==> src/rtl/bcd_pkg.sv <==
// Shared constants, state encoding and helpers for the sequential binary-to-BCD converter.
package bcd_pkg;

  localparam int unsigned BCD_DIGIT_W = 4;

  localparam logic [BCD_DIGIT_W-1:0] ADJ_THRESH = 4'd5;
  localparam logic [BCD_DIGIT_W-1:0] ADJ_ADD    = 4'd3;

  typedef enum logic [1:0] {
    IDLE,
    SHIFT,
    DONE
  } state_e;

  function automatic logic [BCD_DIGIT_W-1:0] nines_digit(input logic [BCD_DIGIT_W-1:0] d);
    return 4'd9 - d;
  endfunction

  // True when DIGITS decimal digits can hold every BIN_W-bit unsigned value.
  function automatic bit range_ok(input int unsigned bin_w, input int unsigned digits);
    longint unsigned p10;
    longint unsigned lim;
    if (bin_w >= 63) return 1'b0;
    lim = 64'd1 << bin_w;
    p10 = 64'd1;
    for (int unsigned i = 0; i < digits; i++) begin
      if (p10 >= lim) break;
      p10 = p10 * 64'd10;
    end
    return p10 >= lim;
  endfunction

endpackage

==> src/rtl/bcd_add3.sv <==
// Double-dabble digit correction: adds 3 to a BCD digit that is 5 or more.
module bcd_add3
  import bcd_pkg::*;
(
  input  logic [BCD_DIGIT_W-1:0] digit,
  output logic [BCD_DIGIT_W-1:0] adjusted
);

  always_comb begin
    adjusted = digit;
    if (digit >= ADJ_THRESH) begin
      adjusted = digit + ADJ_ADD;
    end
  end

endmodule

==> src/rtl/bin_to_bcd_seq.sv <==
// Sequential shift-add-3 binary-to-BCD converter with valid/ready on both sides.
// Optional registered per-digit 9's complement output: define BIN_TO_BCD_NINES_COMP_EN.
module bin_to_bcd_seq
  import bcd_pkg::*;
#(
  parameter int unsigned BIN_W  = 8,
  parameter int unsigned DIGITS = 3
) (
  input  logic                          clk,
  input  logic                          rst_n,
  input  logic                          in_valid,
  output logic                          in_ready,
  input  logic [BIN_W-1:0]              bin_in,
  output logic                          out_valid,
  input  logic                          out_ready,
  output logic [BCD_DIGIT_W*DIGITS-1:0] bcd_out,
  output logic                          busy
`ifdef BIN_TO_BCD_NINES_COMP_EN
  ,
  output logic [BCD_DIGIT_W*DIGITS-1:0] nines_out
`endif
);

  localparam int unsigned BCD_W = BCD_DIGIT_W * DIGITS;
  localparam int unsigned CNT_W = $clog2(BIN_W + 1);

  if (!range_ok(BIN_W, DIGITS)) begin : gen_param_err
    $error("bin_to_bcd_seq: DIGITS=%0d too small for BIN_W=%0d", DIGITS, BIN_W);
  end

  state_e             state_q, state_d;
  logic [CNT_W-1:0]   cnt_q;
  logic [BIN_W-1:0]   bin_q, bin_sh;
  logic [BCD_W-1:0]   work_q, work_adj, work_sh;
  logic [BCD_W-1:0]   bcd_q;
  logic               last_shift;

  // ---------------------------------------------------------------------------
  // FSM
  // ---------------------------------------------------------------------------
  always_ff @(posedge clk) begin
    if (!rst_n) begin
      state_q <= IDLE;
    end else begin
      state_q <= state_d;
    end
  end

  assign last_shift = (cnt_q == CNT_W'(1));

  always_comb begin
    state_d = state_q;
    unique case (state_q)
      IDLE:    if (in_valid)   state_d = SHIFT;
      SHIFT:   if (last_shift) state_d = DONE;
      DONE:    if (out_ready)  state_d = IDLE;
      default:                 state_d = IDLE;
    endcase
  end

  always_comb begin
    in_ready  = 1'b0;
    out_valid = 1'b0;
    busy      = 1'b0;
    unique case (state_q)
      IDLE:  in_ready = 1'b1;
      SHIFT: busy     = 1'b1;
      DONE: begin
        out_valid = 1'b1;
        busy      = 1'b1;
      end
      default: ;
    endcase
  end

  // ---------------------------------------------------------------------------
  // Datapath: correct all digits from the pre-shift value, then shift {bcd, bin} left
  // ---------------------------------------------------------------------------
  for (genvar i = 0; i < DIGITS; i++) begin : gen_add3
    bcd_add3 u_add3 (
      .digit    (work_q[BCD_DIGIT_W*i +: BCD_DIGIT_W]),
      .adjusted (work_adj[BCD_DIGIT_W*i +: BCD_DIGIT_W])
    );
  end

  always_comb begin
    {work_sh, bin_sh} = {work_adj, bin_q} << 1;
  end

`ifdef BIN_TO_BCD_NINES_COMP_EN
  logic [BCD_W-1:0] nines_q, nines_sh;

  always_comb begin
    nines_sh = '0;
    for (int unsigned i = 0; i < DIGITS; i++) begin
      nines_sh[BCD_DIGIT_W*i +: BCD_DIGIT_W] = nines_digit(work_sh[BCD_DIGIT_W*i +: BCD_DIGIT_W]);
    end
  end

  always_ff @(posedge clk) begin
    if (!rst_n) begin
      nines_q <= '0;
    end else if (state_q == SHIFT && last_shift) begin
      nines_q <= nines_sh;
    end
  end

  assign nines_out = nines_q;
`endif

  always_ff @(posedge clk) begin
    if (!rst_n) begin
      cnt_q  <= '0;
      bin_q  <= '0;
      work_q <= '0;
      bcd_q  <= '0;
    end else begin
      case (state_q)
        IDLE: begin
          if (in_valid) begin
            bin_q  <= bin_in;
            work_q <= '0;
            cnt_q  <= CNT_W'(BIN_W);
          end
        end
        SHIFT: begin
          bin_q  <= bin_sh;
          work_q <= work_sh;
          cnt_q  <= cnt_q - CNT_W'(1);
          // The result register only changes on the edge that enters DONE.
          if (last_shift) begin
            bcd_q <= work_sh;
          end
        end
        default: ;
      endcase
    end
  end

  assign bcd_out = bcd_q;

endmodule

==> config.mk <==
export PLATFORM = asap7
export DESIGN_NAME = bin_to_bcd_seq
export DESIGN_NICKNAME = d
export VERILOG_FILES = /design/src/rtl/bcd_pkg.sv /design/src/rtl/bcd_add3.sv /design/src/rtl/bin_to_bcd_seq.sv
export SDC_FILE = /design/constraint.sdc
export NUM_CORES = 1
export LEC_CHECK = 0
export BUFFER_PORTS_ARGS = -buffer_cell BUFx3_ASAP7_75t_R
export CELL_PAD_IN_SITES_DETAIL_PLACEMENT = 1
export CELL_PAD_IN_SITES_GLOBAL_PLACEMENT = 1
export CORE_MARGIN = 1
export CORE_UTILIZATION = 45
export CORNER = BC
export CTS_CLUSTER_DIAMETER = 50
export DETAILED_ROUTE_END_ITERATION = 8
export GPL_ROUTABILITY_DRIVEN = 0
export GPL_TIMING_DRIVEN = 0
export PLACE_DENSITY = 0.77
export SYNTH_ARGS = -nofsm -noshare
export SYNTH_HDL_FRONTEND = slang
export SYNTH_SLANG_ARGS = --single-unit
==> constraint.sdc <==
# times in ps, capacitances in fF
create_clock -name clk -period 300 [get_ports clk]
set_clock_uncertainty 5 [all_clocks]
set_input_delay 30 -clock clk [delete_from_list [all_inputs] [get_ports clk]]
set_output_delay 30 -clock clk [all_outputs]
set_load 1 [all_outputs]
==> results of run 1 <==
[layout by cell type (no fill, tap or decap), drive strengths merged]
cell and n:
BUF 47, DFFHQN 38, INV 33, NAND2 26, AO21 23, AND3 18
OA21 15, AND2 14, OA211 14, NOR2 8, AOI21 8, OR2 7
AO32 4, XNOR2 3, OR3 3, OAI22 2, OR5 2, OAI21 1
AND4 1
[cell families (layout without fill, tap and decap cells)]
logic type                Yosys count  count (layout)  share of synthesized area, %
AOI/OAI and AO/OA                  67              67                          24.8
xor gates and xnor gates            3               3                          1.70
buffers and inverters              45              80                          9.09
DFF                                38              38                          39.3
and+or+nand+nor                    79              79                          25.2
[critical path: stages (launching register included)]
cell	delay (ps)
DFFHQNx1	51
INVx1	26
NAND2x1	27
BUFx2	33
NAND2x1	9
BUFx3	14
[flip-flops by register name (all words and copies together), names as in the netlist]
| register | cells |
|---|---|
| work_q | 12 |
| bcd_out | 12 |
| bin_q | 8 |
| cnt_q | 4 |
| state_q | 2 |
[how the worst max path moves through the flow]
| stage | from | slack, ps | end |
|---|---|---|---|
| after global routing | state_q[0]$_SDFFE_PN0P_ | 54 | busy |
| after detailed placement | state_q[0]$_SDFFE_PN0P_ | 110 | work_q[7]$_SDFFE_PN0P_ |
| after floorplan | state_q[1]$_SDFFE_PN0P_ | 123 | bcd_out[11]$_SDFFE_PN0P_ |
| final | state_q[0]$_SDFFE_PN0P_ | 64 | busy |
| after global placement | state_q[0]$_SDFFE_PN0P_ | 110 | work_q[7]$_SDFFE_PN0P_ |
| after CTS | state_q[0]$_SDFFE_PN0P_ | 62 | busy |
[synthesized netlist by cell type (4+ instances only)]
cell type,instances
DFFHQNx1,38
INVx1,32
NAND2x1,25
AO21x1,22
AND3x1,15
OA21x2,15
AND2x2,14
OA211x2,14
BUFx2,10
AOI21x1,8
NOR2x1,8
OR2x2,7
AO32x1,4
[metrics by stage]
| step | hold slack, ps | area [um2] |
|---|---|---|
| floorplan | 34.6 | 28.2 |
| global placement | 40.4 | 32.2 |
| detailed placement | 40.4 | 32.2 |
| CTS | 6.36 | 33.6 |
| global route | 4.80 | 33.6 |
| finish | 7.16 | 33.6 |
[layer usage]
layer  up-vias  GRT usage, %
M7           -             0
M6           0             0
M5           0          2.20
M4          14          2.56
M3          66          14.8
M2        1122          17.0
M1         838             -
[final cells by class]
| cell class | count | area, um2 |
|---|---|---|
| fill | 459 | 28.2 |
| multi-input combinational | 149 | 14.6 |
| sequential | 38 | 11.1 |
| timing repair buffer | 27 | 2.35 |
| tap | 58 | 1.69 |
| inverter | 32 | 1.40 |
| clock buffer | 7 | 1.24 |
| buffer | 13 | 1.17 |
| clock inverter | 1 | 0.0729 |
[where the power goes]
group          switching, W   total, W  internal, W
clock             0.0000737   0.000187     0.000113
combinational     0.0000360  0.0000735    0.0000375
sequential       0.00000690   0.000209     0.000202
==> impl_metrics.yaml, run 1 <==
min_path:
  hold_path_depth: 3
  min_path_type: "input pin to flop"
  hp-start: "bin_in[0]"
  min_to: "bin_q[0]$_SDFFE_PN0P_"
clocking:
  ctsRootBufferMaster: "BUFx2"
  cts-resized-gates: 0
  h-tree-depth: 2
  cts_tree: "built"
  cts_buffers: 5
  path_clk_slew_ps: 29
  cts_hold_buf: 1
  cts_buffer_depth: 2
  insertion_delay_ps: 41
  cts_setup_buffers: 0
  clock_sinks: 38
pwr:
  p_per_area_mw_per_mm2: 14000
  p_total_w: 0.000470
  power_leakage_nw: 22.5
  irDropWorstVdd_mv: 3.91
routing:
  postRouteAntennaNets: 0
  routed_wl_um: 567
  drt-vias-per-instance: 6.28
  top_layer: "M5"
  drc: 0
  dr.pass1.iters: 3
  drtIter0Drc: 26
  m2_length_um: 255
  vias: 2040
  wl_m3_um: 269
  wl_m4_um: 30
  wl_per_cell_um: 1.74
synthesis:
  synth.cell_area_um2: 28.2
  synth-seq-cells: 38
  yosysWarningCount: 1
  syn_avg_cell_area_um2: 0.122
  synth_nets: 244
  yosys-top-cells-area: "DFFHQNx1, NAND2x1, AO21x1, OA211x2, OA21x2"
  yosysSeqAreaShare_pct: 39.3
  synth.top_cell.area_share_pct: 39.3
  synthFlopType: "DFFHQNx1"
  yosysTopAreaCell: "DFFHQNx1"
  synthCells: 232
  synth_cell_type_count: 24
  async_flop_share_pct: 0
sta:
  setup_ws_ps: 63.7
  finalSetupViolCount: 0
  fmax_ghz: 4.23
  grt_setup_unrepaired: "false"
  fin_crit_sh_pct: 78.8
  finalCriticalPeriod_ps: 236
  worstMarginPinSlew_ps: 75.3
  finalSetupTns_ps: 0
  hold_viol_final: 0
  slew_violations: 0
  slew_headroom_pct: 76.5
status:
  status: "finished, final reports clean"
placed_design:
  portBuffers: 26
  dpl.hpwl_um: 406
  pre_cts_ws_ps: 110
  place_inst: 316
critical_path:
  r2r_setup_slack_ps: 110
  end_kind: "output pin"
  cp_max_fo: 10
  regToRegEndpoint: "work_q[7]$_SDFFE_PN0P_"
  crit_required_ps: 265
  worst-r2r-cell-count: 5
  cp-start-kind: "flop"
  path_class: "flop to output pin"
  r2r_start: "state_q[0]$_SDFFE_PN0P_"
  arrival_ps: 201
cells_and_area:
  drive_above_1_share_pct: 40.1
  nets: 278
  syn2layout_area_growth_pct: 19.0
  antenna_cells: 0
  stdcell_count: 325
  fin_util_pct: 54.4
run:
  cap_violations: 0
die:
  num_rows: 29
  die_area_um2: 98.4
  start_util_pct: 45.7
  io_pins: 27
  core_um2: 61.7
  die_x_um: 9.92
  die_h_um: 9.92
global_routing:
  globalRouteTotalUtil_pct: 7.53
  grt_overflow: 0
  grt_max_degree: 14
  grt_pass1_wl_um: 939
  grt_pass1_vias: 1960
Power figures use the tool's default switching activity.
==> run 2, diff against run 1 <==
==> constraint.sdc (replaced) <==
# times in ps, capacitances in fF
create_clock -name clk -period 244 [get_ports clk]
set_clock_uncertainty 5 [all_clocks]
set_input_delay 24.4 -clock clk [delete_from_list [all_inputs] [get_ports clk]]
set_output_delay 24.4 -clock clk [all_outputs]
set_load 1 [all_outputs]
==> run 2 against run 1 <==
Compared with the run above: worst setup slack worse by 50 ps; critical path type unchanged; power grew 23%; combinational power increased by 24%; first-iteration DRC count decreased by 3.8%; via count hardly changed; global-route usage did not move; utilization grew 0.12 points; worst hold slack worse by 5.3 ps; sequential share of layout area is 0.071 points lower; critical path depth unchanged.
==> impl_metrics.yaml, run 2 (synthesis gave the netlist of run 1 again) <==
status:
  status: "finished, final reports clean"
die:
  num_rows: 29
  die_h_um: 9.92
  start_util_pct: 45.7
  core_um2: 61.7
  io_pins: 27
  die_area_um2: 98.4
  die_x_um: 9.92
critical_path:
  end_kind: "output pin"
  worst_path_most_repeated_cell: "NAND2x1"
  arrival_ps: 201
  path_class: "flop to output pin"
  crit_required_ps: 215
  crit_chain: "INVx1 > NAND2x1 > BUFx2 > NAND2x1 > BUFx3"
  cp_max_fo: 10
  critPathSlowestCell: "DFFHQNx1"
  critPathMaxStageDelay_ps: 50
  cp-start-kind: "flop"
global_routing:
  grt_max_degree: 14
  globalRouteTotalUtil_pct: 7.53
  grt_pass1_vias: 1960
  grt_overflow: 0
  grt_pass1_wl_um: 939
pwr:
  p_per_area_mw_per_mm2: 17200
  power_leakage_nw: 22.6
  p_int_w: 0.000434
  clockPowerShare_pct: 39.8
  seqPwrFrac_pct: 44.5
  irDropWorstVdd_mv: 4.81
  p_sw_w: 0.000144
  p_sw_share_pct: 24.9
  p_comb_share_pct: 15.7
clocking:
  insertion_delay_ps: 41
  cts_hold_buf: 1
  h-tree-depth: 2
  cts_buffers: 5
  cts_setup_buffers: 0
  cts_buffer_depth: 2
  cts_tree: "built"
  cts-resized-gates: 0
  clock_sinks: 38
  ctsRootBufferMaster: "BUFx2"
  path_clk_slew_ps: 30
cells_and_area:
  syn2layout_area_growth_pct: 19.2
  nets: 279
  fin_util_pct: 54.5
  drive_above_1_share_pct: 40.3
  antenna_cells: 0
  mostFrequentLayoutCells: "DFFHQNx1, INVx1, BUFx3, NAND2x1, AO21x1"
  final_common_cell: "DFFHQNx1"
routing:
  vias: 2039
  drc: 0
  dr.pass1.iters: 3
  postRouteAntennaNets: 0
  wl_per_cell_um: 1.76
  drtIter0Drc: 25
  drt-vias-per-instance: 6.25
  routed_wl_um: 574
sta:
  slew_violations: 0
  finalSetupTns_ps: 0
  slew_headroom_pct: 76.6
  finalCriticalPeriod_ps: 230
  grt_setup_unrepaired: "false"
  fin_crit_sh_pct: 94.3
  fmax_ghz: 4.35
  hold_viol_final: 0
  worstMarginPinSlew_ps: 75.0
  finalSetupViolCount: 0
placed_design:
  dpl.hpwl_um: 406
  portBuffers: 26
min_path:
  min_path_type: "input pin to flop"
run:
  cap_violations: 0
==> run 2: changes by cell type in the layout (fill, tap and decap cells not counted) <==
cell	previous run	this run
BUFx2	16	17
==> run 2: cell type report <==
| cell class | count | area (um2) |
|---|---|---|
| fillers | 459 | 28.1 |
| multi-input cells | 149 | 14.6 |
| flip-flops and latches | 38 | 11.1 |
| repair buffers | 28 | 2.42 |
| well taps | 58 | 1.69 |
| inverters | 32 | 1.40 |
| clock buffers | 7 | 1.24 |
| plain buffers | 13 | 1.17 |
| clock inverters | 1 | 0.0729 |
==> run 2: final timing paths <==
| check | from | to | slack [ps] | depth (start not counted) |
|---|---|---|---|---|
| hold / removal | rst_n | bcd_out[8]$_SDFFE_PN0P_ | 2 | 3 |
| setup reg to reg | state_q[0]$_SDFFE_PN0P_ | work_q[7]$_SDFFE_PN0P_ | 53 | 5 |
| hold reg to reg | bcd_out[11]$_SDFFE_PN0P_ | bcd_out[11]$_SDFFE_PN0P_ | 41 | 2 |
| setup / recovery | state_q[0]$_SDFFE_PN0P_ | busy | 14 | 5 |
==> run 2: worst max-delay path, delay by kind of cell, from the launching register on <==
| family | cells | cell delay (ps) |
|---|---|---|
| buffers and inverters | 3 | 73 |
| DFF | 1 | 50 |
| and+or+nand+nor | 2 | 36 |
==> run 2: per-layer routing <==
layer	share of wire, %	global-route usage [%]	routed length (um)
M7	0	0	0
M6	0	0	0
M2	44	17.0	255
M4	5.7	2.56	33
M5	2.1	2.20	12
M3	47	14.8	272
==> run 2: power by group through the flow <==
stage	Clock, W	Combinational, W	Sequential, W
after CTS	0.000232	0.0000910	0.000257
final	0.000230	0.0000909	0.000257
after detailed placement	0	0.0000901	0.000266
after global routing	0.000239	0.0000953	0.000258
after global placement	0	0.0000898	0.000266
after floorplan	0	0.0000711	0.000266
==> run 2: metrics by stage <==
stage | worst slack (ps) | hold WS, ps | total power, W | cells | area (um2)
after floorplan | 67.1 | 29.0 | 0.000337 | 232 | 28.2
after global placement | 53.7 | 40.2 | 0.000356 | 316 | 32.2
after detailed placement | 54.0 | 40.2 | 0.000357 | 316 | 32.2
after CTS | 11.6 | 0.760 | 0.000580 | 325 | 33.6
after global routing | 3.23 | 0.0584 | 0.000592 | 326 | 33.7
final | 13.9 | 1.90 | 0.000578 | 326 | 33.7
==> run 3, diff against run 2 <==
--- a/config.mk
+++ b/config.mk
@@ -5,6 +5,7 @@
 export SDC_FILE = /design/constraint.sdc
 export NUM_CORES = 1
 export LEC_CHECK = 0
+export ABC_CLOCK_PERIOD_IN_PS = 244
 export BUFFER_PORTS_ARGS = -buffer_cell BUFx3_ASAP7_75t_R
 export CELL_PAD_IN_SITES_DETAIL_PLACEMENT = 1
 export CELL_PAD_IN_SITES_GLOBAL_PLACEMENT = 1
@@ -15,7 +16,7 @@
 export DETAILED_ROUTE_END_ITERATION = 8
 export GPL_ROUTABILITY_DRIVEN = 0
 export GPL_TIMING_DRIVEN = 0
-export PLACE_DENSITY = 0.77
+export PLACE_DENSITY = 0.8
 export SYNTH_ARGS = -nofsm -noshare
 export SYNTH_HDL_FRONTEND = slang
 export SYNTH_SLANG_ARGS = --single-unit
==> run 3 against run 2 <==
Compared with the run above: power is 11% lower; largest power group unchanged; utilization is 0.78 points lower; sequential share of layout area is 0.48 points higher; via count is 1.9% lower; first-iteration DRC count is 60% higher; critical endpoint unchanged; worst setup slack worse by 2.5 ps; flip-flop and latch count stayed put; wire length is 1.4% lower; register-to-register slack hardly changed; clock power is 27% lower.
==> impl_metrics.yaml, run 3 (synthesis gave the netlist of run 1 again) <==
global_routing:
  grt_max_degree: 13
  grt_overflow: 0
  globalRouteTotalUtil_pct: 7.58
  grt_pass1_vias: 2050
  grt_pass1_wl_um: 947
clocking:
  cts_buffers: 5
  cts_buffer_depth: 2
  clock_sinks: 38
  path_clk_slew_ps: 29
  insertion_delay_ps: 40
  cts_tree: "built"
  h-tree-depth: 2
  ctsRootBufferMaster: "BUFx2"
sta:
  slew_violations: 0
  finalCriticalPeriod_ps: 233
  fmax_ghz: 4.30
  grt_setup_unrepaired: "false"
  slew_headroom_pct: 76.1
  worstMarginPinSlew_ps: 76.5
  finalSetupTns_ps: 0
  hold_viol_final: 0
  fin_crit_sh_pct: 95.3
  finalSetupViolCount: 0
routing:
  wl_m3_um: 276
  wl_m4_um: 31
  drt-vias-per-instance: 6.16
  vias: 2001
  wl_per_cell_um: 1.74
  top_layer: "M5"
  m2_length_um: 244
  drc: 0
  routed_wl_um: 566
  dr.pass1.iters: 3
  drtIter0Drc: 40
  postRouteAntennaNets: 0
critical_path:
  crit_required_ps: 215
  end_kind: "output pin"
  path_class: "flop to output pin"
  r2r_start: "state_q[0]$_SDFFE_PN0P_"
  regToRegEndpoint: "work_q[7]$_SDFFE_PN0P_"
  cp_max_fo: 10
  cp-start-kind: "flop"
  worst-r2r-cell-count: 5
  arrival_ps: 203
  setup.worst_path.start: "state_q[0]$_SDFFE_PN0P_"
  crit_path_end: "busy"
  r2r_setup_slack_ps: 54
cells_and_area:
  nets: 278
  final_common_cell: "DFFHQNx1"
  drive_above_1_share_pct: 40.1
  syn2layout_area_growth_pct: 17.5
  fill_cells: 454
  antenna_cells: 0
  design_area_um2: 33.2
  mostFrequentLayoutCells: "DFFHQNx1, INVx1, BUFx3, NAND2x1, AO21x1"
status:
  status: "finished, final reports clean"
die:
  die_h_um: 9.92
  num_rows: 29
  start_util_pct: 45.7
  core_um2: 61.7
  die_area_um2: 98.4
  die_x_um: 9.92
  io_pins: 27
pwr:
  power_leakage_nw: 22.1
  irDropWorstVdd_mv: 3.26
  p_per_area_mw_per_mm2: 15600
placed_design:
  portBuffers: 26
  place_area_um2: 32.2
  dpl.hpwl_um: 407
min_path:
  min_path_type: "input pin to flop"
run:
  cap_violations: 0
-- run 3: cell count changes in the layout (fill, tap and decap cells not counted) --
| cell | previous run | this run |
|---|---|---|
| BUFx12 | 0 | 2 |
| BUFx2 | 17 | 16 |
| BUFx24 | 2 | 0 |
-- run 3: worst min-delay path by stage --
stage	startpoint	end	depth (start not counted)
global placement	out_ready	state_q[1]$_SDFFE_PN0P_	3
floorplan	out_ready	state_q[1]$_SDFFE_PN0P_	2
global route	rst_n	bcd_out[8]$_SDFFE_PN0P_	3
detailed placement	out_ready	state_q[1]$_SDFFE_PN0P_	3
CTS	rst_n	bcd_out[8]$_SDFFE_PN0P_	3
finish	rst_n	bcd_out[8]$_SDFFE_PN0P_	3
-- run 3: where the power goes --
| part | switching [W] | total [W] | internal [W] |
|---|---|---|---|
| Combinational | 0.0000440 | 0.0000901 | 0.0000460 |
| Clock | 0.0000830 | 0.000168 | 0.0000855 |
| Sequential | 0.00000876 | 0.000257 | 0.000249 |
-- run 3: what timing repair did --
| item | in CTS | in global routing |
|---|---|---|
| endpoints found under the setup margin | 0 | 0 |
| hold buffers | 1 | 0 |
| hold endpoints to repair | 1 | 0 |
| gates resized for setup | 0 | 0 |
| setup buffers | 0 | 0 |
-- run 3: area by class of cell --
class | count | area [um2] | share of cell area (%)
Multi-Input combinational cell | 149 | 14.6 | 44.0
Sequential cell | 38 | 11.1 | 33.4
Timing Repair Buffer | 27 | 2.35 | 7.08
Tap cell | 58 | 1.69 | 5.10
Inverter | 32 | 1.40 | 4.22
Buffer | 13 | 1.17 | 3.52
Clock buffer | 7 | 0.831 | 2.51
Clock inverter | 1 | 0.0729 | 0.220
-- run 3: worst max-delay path, stage by stage, from the launching register on --
cell      delay, ps
DFFHQNx1         51
INVx1            27
NAND2x1          27
BUFx2            33
NAND2x1          10
BUFx3            15
-- run 3: routing by layer --
| metal | vias up | global-route usage (%) |
|---|---|---|
| M4 | 19 | 2.27 |
| M7 | - | 0 |
| M3 | 68 | 15.3 |
| M2 | 1076 | 17.0 |
| M6 | 0 | 0 |
| M5 | 0 | 2.16 |
| M1 | 838 | - |
-- run 3: stage by stage --
step / std cells / setup slack [ps] / hold slack, ps / power [W] / utilization, %
detailed placement: 316 / 55.9 / 40.4 / 0.000357 / 52.1
global route: 325 / 4.91 / 0.179 / 0.000531 / 53.7
finish: 325 / 11.4 / 2.16 / 0.000516 / 53.7
global placement: 316 / 53.4 / 40.0 / 0.000356 / 52.1
CTS: 325 / 11.8 / 1.48 / 0.000520 / 53.7
floorplan: 232 / 67.1 / 29.0 / 0.000337 / -
